$ cat src/rtl/pwm_ctrl_pkg.sv
// Shared types and constants for the PWM fade controller and pwm_driver.
package pwm_ctrl_pkg;

    typedef logic [7:0] level_t;

    typedef enum logic [1:0] {
        IDLE  = 2'd0,
        DWELL = 2'd1,
        STEP  = 2'd2
    } fade_state_t;

    // Must match pwm_driver's reset cutoff so a reset needs no write.
    localparam level_t PWM_RESET_LEVEL = 8'h7f;

    // One fade step toward target, clamped so the level never overshoots.
    // Arithmetic is 9 bits wide so a large step cannot wrap past 8'hff or 0.
    function automatic level_t fade_next_level(input level_t level,
                                               input level_t step,
                                               input level_t target,
                                               input logic   up);
        logic [8:0] sum;
        logic [8:0] diff;
        level_t     res;
        sum  = {1'b0, level} + {1'b0, step};
        diff = {1'b0, level} - {1'b0, step};
        if (up) begin
            res = (sum >= {1'b0, target}) ? target : sum[7:0];
        end else begin
            res = (diff[8] || (diff[7:0] <= target)) ? target : diff[7:0];
        end
        return res;
    endfunction

endpackage

$ cat src/rtl/dwell_timer.sv
// 16-bit down counter with synchronous load and a zero flag.
module dwell_timer (
    input  logic        clk,
    input  logic        rst,
    input  logic        load,
    input  logic [15:0] load_value,
    input  logic        en,
    output logic        zero
);

    logic [15:0] count_q, count_d;

    // Load has priority; otherwise count down while enabled, stopping at zero.
    always_comb begin
        count_d = count_q;
        if (load) begin
            count_d = load_value;
        end else if (en && (count_q != '0)) begin
            count_d = count_q - 16'd1;
        end
    end

    // Counter register.
    always_ff @(posedge clk or posedge rst) begin
        if (rst) begin
            count_q <= '0;
        end else begin
            count_q <= count_d;
        end
    end

    assign zero = (count_q == '0);

endmodule

$ cat src/rtl/pwm_fade_ctrl.sv
// Fade sequencer for pwm_driver: walks the cutoff level toward a commanded
// target one step per DWELL_CYCLES+1 clocks, issuing a one-cycle load strobe
// per step. Optional abort input is enabled by defining PWM_FADE_ABORT_EN.
module pwm_fade_ctrl
    import pwm_ctrl_pkg::*;
#(
    parameter logic [15:0] DWELL_CYCLES = 16'd1000,
    parameter level_t      RESET_LEVEL  = PWM_RESET_LEVEL
) (
    input  logic       clk,
    input  logic       reset,
`ifdef PWM_FADE_ABORT_EN
    input  logic       abort,
`endif
    input  logic       cmd_valid,
    output logic       cmd_ready,
    input  logic [7:0] cmd_target,
    input  logic [7:0] cmd_step,
    output logic       set_cutoff_en,
    output logic [7:0] cutoff_value,
    output logic       busy,
    output logic       done
);

    fade_state_t state_q, state_d;
    level_t      level_q, level_d;
    level_t      target_q, target_d;
    level_t      step_q, step_d;
    logic        up_q, up_d;
    level_t      cutoff_q, cutoff_d;
    logic        strobe_q, strobe_d;
    logic        done_q, done_d;
    logic        tmr_load, tmr_en, tmr_zero;
    logic        abort_w;

`ifdef PWM_FADE_ABORT_EN
    assign abort_w = abort;
`else
    assign abort_w = 1'b0;
`endif

    dwell_timer u_dwell_timer (
        .clk        (clk),
        .rst        (reset),
        .load       (tmr_load),
        .load_value (DWELL_CYCLES - 16'd1),
        .en         (tmr_en),
        .zero       (tmr_zero)
    );

    assign cmd_ready = (state_q == IDLE) && !reset;
    assign busy      = (state_q != IDLE);
    assign done      = done_q;
    assign cutoff_value = cutoff_q;

    // The new level is registered on entry to STEP so the strobe and value
    // are flop outputs; level_q commits on leaving STEP, which lets an abort
    // during STEP suppress both the strobe and the level update.
`ifdef PWM_FADE_ABORT_EN
    assign set_cutoff_en = strobe_q && !abort;
`else
    assign set_cutoff_en = strobe_q;
`endif

    // Next-state and next-output logic.
    always_comb begin
        state_d  = state_q;
        level_d  = level_q;
        target_d = target_q;
        step_d   = step_q;
        up_d     = up_q;
        cutoff_d = cutoff_q;
        strobe_d = 1'b0;
        done_d   = 1'b0;
        tmr_load = 1'b0;
        tmr_en   = 1'b0;
        case (state_q)
            IDLE: begin
                if (cmd_valid && cmd_ready) begin
                    if (cmd_target == level_q) begin
                        done_d = 1'b1;
                    end else begin
                        target_d = cmd_target;
                        step_d   = (cmd_step == '0) ? 8'd1 : cmd_step;
                        up_d     = (cmd_target > level_q);
                        tmr_load = 1'b1;
                        state_d  = DWELL;
                    end
                end
            end
            DWELL: begin
                tmr_en = 1'b1;
                if (abort_w) begin
                    state_d = IDLE;
                end else if (tmr_zero) begin
                    cutoff_d = fade_next_level(level_q, step_q, target_q, up_q);
                    strobe_d = 1'b1;
                    state_d  = STEP;
                end
            end
            STEP: begin
                if (abort_w) begin
                    cutoff_d = level_q;
                    state_d  = IDLE;
                end else begin
                    level_d = cutoff_q;
                    if (cutoff_q == target_q) begin
                        done_d  = 1'b1;
                        state_d = IDLE;
                    end else begin
                        tmr_load = 1'b1;
                        state_d  = DWELL;
                    end
                end
            end
            default: state_d = IDLE;
        endcase
    end

    // State and output registers.
    always_ff @(posedge clk or posedge reset) begin
        if (reset) begin
            state_q  <= IDLE;
            level_q  <= RESET_LEVEL;
            target_q <= RESET_LEVEL;
            step_q   <= 8'd1;
            up_q     <= 1'b0;
            cutoff_q <= RESET_LEVEL;
            strobe_q <= 1'b0;
            done_q   <= 1'b0;
        end else begin
            state_q  <= state_d;
            level_q  <= level_d;
            target_q <= target_d;
            step_q   <= step_d;
            up_q     <= up_d;
            cutoff_q <= cutoff_d;
            strobe_q <= strobe_d;
            done_q   <= done_d;
        end
    end

endmodule

$ cat config.mk
export PLATFORM = asap7
export DESIGN_NAME = pwm_fade_ctrl
export DESIGN_NICKNAME = d
export VERILOG_FILES = /design/src/rtl/pwm_ctrl_pkg.sv /design/src/rtl/dwell_timer.sv /design/src/rtl/pwm_fade_ctrl.sv
export SDC_FILE = /design/constraint.sdc
export NUM_CORES = 1
export LEC_CHECK = 0
export BUFFER_PORTS_ARGS = -buffer_cell BUFx3_ASAP7_75t_R
export CORE_MARGIN = 1.5
export CORE_UTILIZATION = 45
export CORNER = TC
export DETAILED_ROUTE_END_ITERATION = 10
export PLACE_DENSITY_LB_ADDON = 0.25
export RECOVER_POWER = 100
export SYNTH_ARGS = -nofsm -noshare
export SYNTH_HDL_FRONTEND = slang
export SYNTH_HIERARCHICAL = 1
export SYNTH_MINIMUM_KEEP_SIZE = 0
export SYNTH_SLANG_ARGS = --single-unit
$ cat constraint.sdc
# times in ps, capacitances in fF
create_clock -name clk -period 1167 [get_ports clk]
set_clock_uncertainty 20 [all_clocks]
set_input_delay 175.05 -clock clk [delete_from_list [all_inputs] [get_ports clk]]
set_output_delay 175.05 -clock clk [all_outputs]
set_load 10 [all_outputs]
[Word-level counts from Yosys, hierarchy flattened]
Cells that the tools add are included.
Cells by class
  equality and inequality tests: 7
  reduce and logical (&&, ||, !) cells: 14
  muxes and demuxes: 22
  $lt $le $gt $ge: 3
  bitwise logic cells: 1
  add/sub/neg operators: 3
Operators with widths (count)
  $mux 16: 2
  $mux 8: 4
  $eq 8x8->1: 2
  $logic_not 16->1: 1
  $reduce_bool 16->1: 1
  $sub 16x1->16 const B: 1
  $mux 1: 10
  $add 8x8->9: 1
  $ge 9x8->1: 1
  $sub 8x8->9: 1
  $gt 8x8->1: 1
  $le 8x8->1: 1
  $logic_not 8->1: 1
  $mux 2: 3
  $pmux 2 s3: 1
  $reduce_and 3->1: 2
  $ne 2x2->1 const B: 2
  $pmux 1 s2: 2
  $reduce_bool 2->1: 2
  $logic_and 1x1->1: 3
  $eq 2x1->1 const B: 1
  $eq 2x2->1 const B: 1
  $logic_not 2->1: 1
  $ne 2x1->1 const B: 1
  other kinds (4): 4
Storage, ports and cells
  flip-flop bits (word level): 53
  input bits: 19
  word-level logic and storage cells: 59

[Depth between registers and ports, before layout]
Gate-level depths: netlist (run 1).
  depth in word-level cells: 6
  mapped depth: 15
  gate-level depth less buffers: 13

[By module]
The synthesis (run 1) kept the hierarchy.
Modules (own cells, without submodules)
  pwm_fade_ctrl: instances 1, cells each 366, area each 48.551 um^2
  dwell_timer: instances 1, cells each 142, area each 18.969 um^2

[Worst setup path after synthesis (run 1)]
Ideal clock, no wire load.
  kind: input to register
  start: input cmd_target[7]
  end: register u_dwell_timer.count_q[13]
  stages on the path: 13
  library setup time: 27.9 ps
  data required time: 1119.1 ps
  arrival: 565.8 ps
  buffers on the path: 4
  slack: 553.3 ps
  cells stage by stage: XOR2x2 OA211x2 OA211x2 AND5x1 OR4x1 BUFx2 OAI21x1 BUFx2 INVx1 BUFx2 BUFx2 OA211x2 AOI211x1
On the way
  longest elaborated chain between the ends: 5
Ends and longest elaborated chain
  start, declared: RTL line pwm_fade_ctrl.sv:17  | input logic [7:0] cmd_target,
  $eq 8x8->1 (*): RTL line pwm_fade_ctrl.sv:80  | if (cmd_target == level_q) begin
  $mux 1 (*): RTL line pwm_fade_ctrl.sv:80
  $mux 1 (*): RTL line pwm_fade_ctrl.sv:79  | if (cmd_valid && cmd_ready) begin
  $pmux 1 s2 (*): RTL line pwm_fade_ctrl.sv:77  | case (state_q)
  net tmr_load: RTL line pwm_fade_ctrl.sv:33  | logic tmr_load, tmr_en, tmr_zero;
  $mux 16 or $reduce_bool 2->1 (tied branches)
  end signal, assigned: RTL line dwell_timer.sv:28  | count_q <= count_d;
  end, declared: RTL line dwell_timer.sv:11  | logic [15:0] count_q, count_d;
The timed path passes the listed nets; every way through them passes the cells marked *.
A chain may end at the register's enable or synchronous reset.

[Final worst setup path (run 1)]
  start: input cmd_target[7]
  end: register u_dwell_timer.count_q[10]
The elaborated chain is that of the path after synthesis.

==> flow_summary_export.csv, run 1 <==
group,metric,value,unit
run_status,outcome,"finished, violations left",
run_status,violations,"slew limit",
worst_setup_path,endpoint_kind,"flip-flop",
pwr,power.total,126,uW
cells_and_area,fin_cells,668,
timing,grt_setup_unrepaired,"no",
cells_and_area,final_nets,602,
detailed_routing,routed_wl,1.39,mm
clocking,clk_latency,61,ps
worst_setup_path,worstPathRequired,1189,ps
detailed_routing,routedWlPerCell,2.09,um
logic_synthesis,syn_inst,508,
timing,max_freq,1.32,GHz
clocking,cts-root-buf,"BUFx4",
run,max_cap_viol_count,0,
timing,final-hold-violation-count,0,
worst_setup_path,critical_path.cell_chain,"BUFx2 > XOR2x2 > OA211x2 > OA211x2 > AND5x1 > OR4x1 > OAI21x1 > INVx1 > AND3x1 > AO32x1 > AO32x1",
timing,relSlewSlack,-0.222,
cells_and_area,diodes,0,
cells_and_area,final_common_cell,"TIEHIx1",
logic_synthesis,yosys_warnings,33,
detailed_routing,drc,0,
worst_setup_path,critPathMaxStageDelay,148,ps
placement,dp.cells,661,
global_routing,grt_usage,0.0745,
worst_setup_path,cp_num_buf_inv,2,
clocking,cts_made_buffers,5,
worst_setup_path,cp-start-kind,"primary input",
logic_synthesis,synth_top_cell_area_share,0.298,
timing,slew_violations,38,
logic_synthesis,synthTopCellsByArea,"DFFASRHQNx1, OA21x2, NAND2x1",
worst_setup_path,crit_type,"primary input to flip-flop",
clocking,clk_path_buf_depth,2,
global_routing,grt_pass1_vias,4404,
floorplanning,initial_core_util,0.466,
pwr,cellPowerDensity,1720,mW/mm^2
pwr,ir_worst_vdd,0.000592,V
logic_synthesis,yosysSeqAreaShare,0.298,
placement,place_hpwl,1.08,mm
logic_synthesis,synth_seq_cells,53,
logic_synthesis,synth_compound_area_frac,0.227,
timing,timing.final.crit_period,760,ps
clocking,tritoncts,"done",
floorplanning,die_h,15.2,um
logic_synthesis,synthSimpleGateAreaFrac,0.246,
logic_synthesis,synth_top_area_cell,"DFFASRHQNx1",
placement,gp_congestion,0.573,
detailed_routing,post_drt_via_cell_ratio,7.31,
detailed_routing,drtIter0Drc,156,
clocking,htree_levels,2,
clocking,cts_hold_buf,0,
global_routing,grt_first_pass_wirelength,2.22,mm
logic_synthesis,synth_comb_area_leader,"simple AND/OR/NAND/NOR gates",
cells_and_area,design_area,73.2,um^2
worst_setup_path,cpMaxStageDelayCell,"INVx1",
clocking,post-cts-setup-buffer-count,0,
clocking,clk_pin_slew,29,ps
logic_synthesis,synth_area,67.5,um^2
timing,whs,49.7,ps
cells_and_area,drive_gt1_frac,0.386,
logic_synthesis,synth.avg_cell_area,0.133,um^2
timing,tns,0,ps
clocking,cts-resized-gates,0,
cells_and_area,final_cell_mix,"TIEHIx1, INVx1, DFFASRHQNx1, OA21x2, NAND2x1",
clocking,clock-sinks,53,
timing,period_share,0.651,
worst_setup_path,cp_top_family,"compound AO/OA/AOI/OAI gates",
logic_synthesis,synthAdderAreaFrac,0.0482,
floorplanning,rows,44,
placement,placed_area,72.6,um^2
timing,max_slew.worst_pin.slew,391,ps
logic_synthesis,synthArstFlopShare,1.00,
detailed_routing,ant_nets,0,
global_routing,grt_start_max_net_pins,38,
floorplanning,die-area,233,um^2
logic_synthesis,ys.flop_type,"DFFASRHQNx1",
pwr,leakage,55.7,nW
floorplanning,die_x,15.2,um
worst_setup_path,cp_max_fo,29,
placement,port_buffers,30,
floorplanning,coreArea,145,um^2
worst_hold_path,hold_class,"flip-flop to flip-flop",
worst_setup_path,arrival,783,ps
timing,setup_violations,0,
logic_synthesis,synth_cell_type_count,52,
logic_synthesis,synth_xor_xnor_area_share,0.0935,
detailed_routing,vias,4885,
floorplanning,ios,31,
global_routing,gr-total-overflow,0,
detailed_routing,drtPass1Iterations,4,
cells_and_area,syn_to_final_growth,8.36,%
==> routing by layer <==
| metal | global-route usage | up-vias | wire, um |
|---|---|---|---|
| M1 | - | 1855 | - |
| M2 | 0.187 | 2716 | 558 |
| M3 | 0.141 | 292 | 658 |
| M4 | 0.0190 | 22 | 152 |
| M5 | 0.0147 | 0 | 25 |
| M6 | 0 | 0 | 0 |
| M7 | 0 | - | 0 |
==> per-stage QoR <==
step                       util  setup WS (ps)
after floorplan               -            553
after CTS                 0.506            418
final                     0.505            407
after detailed placement  0.501            349
after global routing      0.505            389
after global placement    0.501            357
==> power by group <==
part | internal (mW) | switching, mW | leakage (nW)
clock | 0.0118 | 0.0175 | 0.981
combinational | 0.0222 | 0.0182 | 46.0
sequential | 0.0453 | 0.0108 | 8.69
total | 0.0793 | 0.0465 | 55.7
==> state kept, by name (all words and copies together), names as in the netlist <==
register,cells
level_q,8
target_q,8
done,1
set_cutoff_en,1
up_q,1
u_dwell_timer/count_q,16
state_q,2
cutoff_value,8
step_q,8
==> worst paths after layout <==
path / start / end / slack [ps] / depth (start not counted)
setup / recovery: cmd_target[7] / u_dwell_timer/count_q[10]$_DFFE_PP0P_ / 407 / 11
hold / removal: cutoff_value[3]$_DFFE_PP1P_ / cutoff_value[3]$_DFFE_PP1P_ / 50 / 1
setup reg to reg: level_q[7]$_DFFE_PP0P_ / u_dwell_timer/count_q[10]$_DFFE_PP0P_ / 422 / 10
hold reg to reg: cutoff_value[3]$_DFFE_PP1P_ / cutoff_value[3]$_DFFE_PP1P_ / 50 / 1
max in group asynchronous: reset / target_q[4]$_DFFE_PP1P_ / 787 / 2
min in group asynchronous: reset / u_dwell_timer/count_q[13]$_DFFE_PP0P_ / 132 / 2
==> synthesized netlist by cell type, types with 4 or more instances <==
cell	number
AND4x1	14
OA22x2	6
AOI211x1	4
AO22x1	6
XNOR2x2	20
OAI21x1	5
MAJx2	19
AND3x1	11
BUFx2	14
AO32x1	9
AO221x1	5
DFFASRHQNx1	53
AND2x2	25
OA222x2	4
OR5x1	10
OA21x2	37
NAND3x1	4
OR2x2	25
OR3x1	14
NAND2x1	37
INVx1	56
NOR2x1	16
XNOR2x1	4
BUFx3	8
INVx2	4
OA211x2	19
OR4x1	10
BUFx6f	8
XOR2x2	15
AO21x1	12
==> cell families after synthesis <==
group / Yosys count
fa+ha+maj: 23
xor+xnor: 39
other cells: 3
flops: 53
buf+inv: 92
compound gates: 124
simple gates: 174
==> area by class of cell <==
cell class / instances / area (um^2)
Clock buffer: 6 / 0.714
Clock inverter: 1 / 0.0729
Fill cell: 812 / 71.8
Inverter: 61 / 2.76
Multi-Input combinational cell: 360 / 41.5
Sequential cell: 53 / 20.1
Tap cell: 88 / 2.57
Tie cell: 69 / 3.02
Timing Repair Buffer: 30 / 2.42
Note: power is estimated with default switching activity, not from simulation.
==> inputs of run 2 (changes only) <==
==> constraint.sdc (replaced) <==
# times in ps, capacitances in fF
create_clock -name clk -period 620 [get_ports clk]
set_clock_uncertainty 20 [all_clocks]
set_input_delay 93 -clock clk [delete_from_list [all_inputs] [get_ports clk]]
set_output_delay 93 -clock clk [all_outputs]
set_load 10 [all_outputs]
==> run 2 against run 1 <==
- the flow still finishes with violations (slew limit)
- flip-flop and latch count did not move
- via count rose by 2.5%
- non-clock buffer count rose by 9
- critical path depth rose by 2
- combinational power rose by 89%
- sequential power rose by 88%
- first-iteration DRC count fell by 41%
- final area rose by 1.0%
- hold slack got worse by 21 ps
- setup slack got worse by 370 ps
- wire length rose by 1.9%
- count of clock-buffer cells in the layout fell by 1
- highest routed layer unchanged
==> flow_summary_export.csv, run 2 (same netlist as run 1, synthesis figures left out) <==
group,metric,value,unit
floorplanning,coreArea,145,um^2
floorplanning,initial_core_util,0.466,
detailed_routing,ant_nets,0,
timing,final-hold-violation-count,0,
clocking,clock-sinks,53,
timing,max_freq,1.71,GHz
floorplanning,die_h,15.2,um
cells_and_area,final_nets,611,
worst_hold_path,hold_class,"primary input to flip-flop",
cells_and_area,final_cell_mix,"TIEHIx1, INVx1, DFFASRHQNx1, OA21x2, NAND2x1",
cells_and_area,drive_gt1_frac,0.398,
global_routing,grt_start_max_net_pins,38,
run_status,outcome,"finished, violations left",
timing,timing.final.crit_period,584,ps
clocking,cts_made_buffers,5,
run,max_cap_viol_count,0,
detailed_routing,routed_wl,1.42,mm
clocking,cts_hold_buf,0,
worst_setup_path,cp_num_buf_inv,0,
worst_setup_path,crit_path_frequent_cell,"MAJx2",
cells_and_area,regMostFlops,"u_dwell_timer/count_q",
floorplanning,rows,44,
timing,grt_setup_unrepaired,"no",
floorplanning,die_x,15.2,um
floorplanning,ios,31,
cells_and_area,syn_to_final_growth,9.46,%
pwr,leakage,57.2,nW
detailed_routing,vias,5007,
cells_and_area,fin_cells,678,
detailed_routing,post_drt_via_cell_ratio,7.38,
worst_setup_path,cp_top_family,"adder cells",
worst_setup_path,cp-start-kind,"flip-flop",
worst_setup_path,arrival,607,ps
cells_and_area,diodes,0,
floorplanning,die-area,233,um^2
pwr,ir_worst_vdd,0.000969,V
clocking,clk_path_buf_depth,2,
global_routing,grt_pass1_vias,4455,
timing,max_slew.worst_pin.slew,388,ps
timing,relSlewSlack,-0.214,
placement,placed_area,73.5,um^2
cells_and_area,design_area,73.9,um^2
worst_setup_path,cpMaxStageDelayCell,"DFFASRHQNx1",
cells_and_area,largest_reg_flops,16,
placement,port_buffers,30,
detailed_routing,routedWlPerCell,2.09,um
clocking,post-cts-setup-buffer-count,0,
clocking,htree_levels,2,
worst_setup_path,critical_path.cell_chain,"OR3x1 > AO222x2 > MAJx3 > MAJx2 > MAJx2 > MAJx2 > FAx1 > XNOR2x2 > NOR2x1 > AO21x2 > OR2x2 > OA211x2 > AOI211x1",
clocking,tritoncts,"done",
timing,slew_violations,38,
cells_and_area,final_common_cell,"TIEHIx1",
placement,dp.cells,670,
worst_setup_path,worstPathRequired,643,ps
pwr,power.total,234,uW
detailed_routing,drtIter0Drc,92,
clocking,cts-root-buf,"BUFx4",
clocking,clk_pin_slew,31,ps
clocking,clk_latency,61,ps
timing,whs,29.1,ps
timing,setup_violations,0,
timing,tns,0,ps
detailed_routing,drtPass1Iterations,4,
pwr,cellPowerDensity,3170,mW/mm^2
worst_setup_path,endpoint_kind,"flip-flop",
worst_setup_path,cp_max_fo,8,
detailed_routing,drc,0,
clocking,cts-resized-gates,0,
global_routing,grt_first_pass_wirelength,2.24,mm
run_status,violations,"slew limit",
worst_setup_path,crit_type,"flip-flop to flip-flop",
worst_setup_path,critPathMaxStageDelay,88,ps
placement,place_hpwl,1.11,mm
placement,gp_congestion,0.566,
global_routing,grt_usage,0.0746,
timing,period_share,0.942,
global_routing,gr-total-overflow,0,
[run 2: changes by cell type in the layout (fill, tap and decap cells not counted), sizes merged]
cell | before | now
BUF | 36 | 44
INV | 62 | 64
[run 2: worst register-to-register path, stage by stage, from the launching register on]
cell         delay (ps)
DFFASRHQNx1          88
OR3x1                39
AO222x2              47
MAJx3                35
MAJx2                33
MAJx2                31
MAJx2                31
FAx1                 71
XNOR2x2              43
NOR2x1               13
AO21x2               40
OR2x2                27
OA211x2              35
AOI211x1             14
[run 2: path summary, 6_finish.rpt]
kind / start / to / slack (ps) / cells after the start
worst min register to register: cutoff_value[3]$_DFFE_PP1P_ / cutoff_value[3]$_DFFE_PP1P_ / 51 / 1
max in group asynchronous: reset / target_q[5]$_DFFE_PP1P_ / 324 / 2
worst max-delay path: step_q[0]$_DFFE_PP1P_ / cutoff_value[3]$_DFFE_PP1P_ / 36 / 13
worst max register to register: step_q[0]$_DFFE_PP1P_ / cutoff_value[3]$_DFFE_PP1P_ / 36 / 13
min in group asynchronous: reset / u_dwell_timer/count_q[11]$_DFFE_PP0P_ / 48 / 2
worst min-delay path: cmd_step[3] / step_q[3]$_DFFE_PP0P_ / 29 / 2
[run 2: stage by stage]
step / setup slack [ps] / utilization
after floorplan: 65.5 / -
after global placement: 52.1 / 0.507
after detailed placement: 41.1 / 0.507
after CTS: 37.0 / 0.512
after global routing: 17.4 / 0.510
final: 36.0 / 0.510
[run 2: report_power, final]
part | internal, mW | switching (mW)
Combinational | 0.0422 | 0.0345
Sequential | 0.0852 | 0.0200
Clock | 0.0173 | 0.0353
Total | 0.145 | 0.0898
[run 2: per-layer routing]
metal / wire [um] / GRT usage
M2: 592 / 0.188
M3: 676 / 0.146
M4: 126 / 0.0137
M5: 25 / 0.0138
M6: 0 / 0
M7: 0 / 0
[run 2: cell type report]
class / count / area [um^2]
multi-input combinational: 360 / 41.5
sequential: 53 / 20.1
clock buffer: 5 / 0.510
timing repair buffer: 39 / 3.16
tie: 69 / 3.02
tap: 88 / 2.57
fill: 798 / 71.1
inverter: 61 / 2.76
clock inverter: 3 / 0.262
==> inputs of run 3 (changes only) <==
--- a/config.mk
+++ b/config.mk
@@ -9,7 +9,9 @@
 export CORE_MARGIN = 1.5
 export CORE_UTILIZATION = 45
 export CORNER = TC
+export CTS_CLUSTER_DIAMETER = 20
 export DETAILED_ROUTE_END_ITERATION = 10
+export MAX_ROUTING_LAYER = M5
 export PLACE_DENSITY_LB_ADDON = 0.25
 export RECOVER_POWER = 100
 export SYNTH_ARGS = -nofsm -noshare
==> run 3 against run 2 <==
- the run still ends with slew limit unresolved
- setup slack lost 12 ps
- critical path type unchanged
- combinational power is essentially flat
- hold slack gained 0.34 ps
- largest cell class unchanged
- register-to-register slack lost 12 ps
- via count grew 0.42%
- largest power group unchanged
- count of clock-buffer cells in the layout grew 2
- utilization is essentially flat
- clock power grew 1%
==> flow_summary_export.csv, run 3 (same netlist as run 1, synthesis figures left out) <==
group,metric,value,unit
placement,port_buffers,30,
worst_setup_path,regToRegSetupSlack,24,ps
detailed_routing,post_drt_via_cell_ratio,7.43,
clocking,htree_levels,2,
detailed_routing,ant_nets,0,
global_routing,gr-total-overflow,0,
floorplanning,die-area,233,um^2
worst_hold_path,hold_class,"primary input to flip-flop",
cells_and_area,regMostFlops,"u_dwell_timer/count_q",
cells_and_area,diodes,0,
detailed_routing,routed_wl,1.45,mm
cells_and_area,final_util,0.510,
clocking,clk_pin_slew,30,ps
timing,final-hold-violation-count,0,
clocking,clk_path_buf_depth,2,
cells_and_area,largest_reg_flops,16,
run,max_cap_viol_count,0,
timing,grt_setup_unrepaired,"no",
timing,setup_violations,0,
clocking,post-cts-setup-buffer-count,0,
detailed_routing,routedWlPerCell,2.14,um
global_routing,grt_start_max_net_pins,38,
detailed_routing,drtPass1Iterations,4,
global_routing,grt_first_pass_wirelength,2.27,mm
pwr,cellPowerDensity,3180,mW/mm^2
timing,tns,0,ps
clocking,cts-root-buf,"BUFx4",
cells_and_area,final_common_cell,"TIEHIx1",
timing,period_share,0.962,
worst_setup_path,worstPathRequired,642,ps
detailed_routing,drtIter0Drc,118,
clocking,clk_latency,61,ps
clocking,clock-sinks,53,
detailed_routing,drc,0,
floorplanning,ios,31,
placement,place_hpwl,1.12,mm
worst_setup_path,arrival,619,ps
pwr,leakage,57.2,nW
detailed_routing,vias,5028,
global_routing,grt_usage,0.0991,
placement,gp_congestion,0.607,
clocking,tritoncts,"done",
worst_setup_path,crit_type,"flip-flop to flip-flop",
run_status,violations,"slew limit",
cells_and_area,num-fill-cells,780,
clocking,cts-resized-gates,0,
floorplanning,die_x,15.2,um
timing,slew_violations,38,
timing,max_slew.worst_pin.slew,386,ps
cells_and_area,syn_to_final_growth,9.41,%
clocking,cts_made_buffers,5,
worst_setup_path,cp-start-kind,"flip-flop",
worst_setup_path,cp_max_fo,8,
cells_and_area,drive_gt1_frac,0.396,
floorplanning,die_h,15.2,um
clocking,cts_hold_buf,0,
timing,timing.final.crit_period,596,ps
floorplanning,coreArea,145,um^2
run_status,outcome,"finished, violations left",
pwr,ir_worst_vdd,0.000954,V
floorplanning,rows,44,
worst_setup_path,endpoint_kind,"flip-flop",
cells_and_area,final_nets,611,
global_routing,grt_pass1_vias,4589,
cells_and_area,multi_input_area,41.5,um^2
timing,relSlewSlack,-0.206,
cells_and_area,regArea,20.1,um^2
floorplanning,initial_core_util,0.466,
timing,max_freq,1.68,GHz
cells_and_area,final_cell_mix,"TIEHIx1, INVx1, DFFASRHQNx1, OA21x2, NAND2x1",
[run 3: changes by cell type in the layout (fill, tap and decap cells not counted)]
| cell | previous run | this run |
|---|---|---|
| AO21x1 | 12 | 13 |
| AO21x2 | 1 | 0 |
| BUFx2 | 17 | 18 |
| BUFx8 | 0 | 1 |
| INVx3 | 2 | 1 |
| INVx4 | 1 | 0 |
| INVx5 | 1 | 0 |
[run 3: power breakdown]
| group | switching [mW] | total (mW) | internal [mW] |
|---|---|---|---|
| Clock | 0.0314 | 0.0531 | 0.0217 |
| Sequential | 0.0201 | 0.105 | 0.0852 |
| Combinational | 0.0346 | 0.0767 | 0.0421 |
[run 3: worst paths after layout]
| path | startpoint | end | cells past startpoint |
|---|---|---|---|
| worst max-delay path | step_q[0]$_DFFE_PP1P_ | cutoff_value[2]$_DFFE_PP1P_ | 13 |
| worst min-delay path | cmd_step[3] | step_q[3]$_DFFE_PP0P_ | 2 |
| worst max register to register | step_q[0]$_DFFE_PP1P_ | cutoff_value[2]$_DFFE_PP1P_ | 13 |
| worst min register to register | cutoff_value[3]$_DFFE_PP1P_ | cutoff_value[3]$_DFFE_PP1P_ | 1 |
| max in group asynchronous | reset | cutoff_value[0]$_DFFE_PP1P_ | 2 |
| min in group asynchronous | reset | u_dwell_timer/count_q[11]$_DFFE_PP0P_ | 2 |
[run 3: area by class of cell]
type                       instances  share of cell area
timing repair buffer              39              0.0428
tie                               69              0.0409
clock buffer                       7              0.0103
tap                               88              0.0347
multi-input combinational        360               0.562
inverter                          61              0.0373
sequential                        53               0.272
[run 3: metrics by stage]
stage          instances  hold WS [ps]  total power, mW  worst slack, ps  area (um^2)
2_1_floorplan        574          47.7            0.175             65.5         70.4
3_3_place_gp         670          50.0            0.182             52.1         73.5
3_5_place_dp         670          51.8            0.184             41.7         73.5
4_1_cts              677          29.4            0.235             41.3         74.2
5_1_grt              677          26.6            0.243             14.0         73.9
6_report             677          29.4            0.235             23.7         73.9
[run 3: worst max-delay path: stages, from the launching register on]
cell	delay (ps)
DFFASRHQNx1	88
OR3x1	39
AO222x2	46
MAJx3	34
MAJx2	33
MAJx2	31
MAJx2	31
FAx1	67
XNOR2x2	47
NOR2x1	14
AO21x1	42
OR2x2	29
OA21x2	21
OA222x2	33
[run 3: routing by layer]
| metal | global-route usage | vias to the layer above | share of wire | routed length, um |
|---|---|---|---|---|
| M1 | - | 1872 | - | - |
| M2 | 0.192 | 2849 | 0.42 | 614 |
| M3 | 0.150 | 281 | 0.48 | 699 |
| M4 | 0.0127 | 26 | 0.073 | 105 |
| M5 | 0.0145 | 0 | 0.019 | 27 |
| M6 | - | 0 | 0 | 0 |
| M7 | - | - | 0 | 0 |
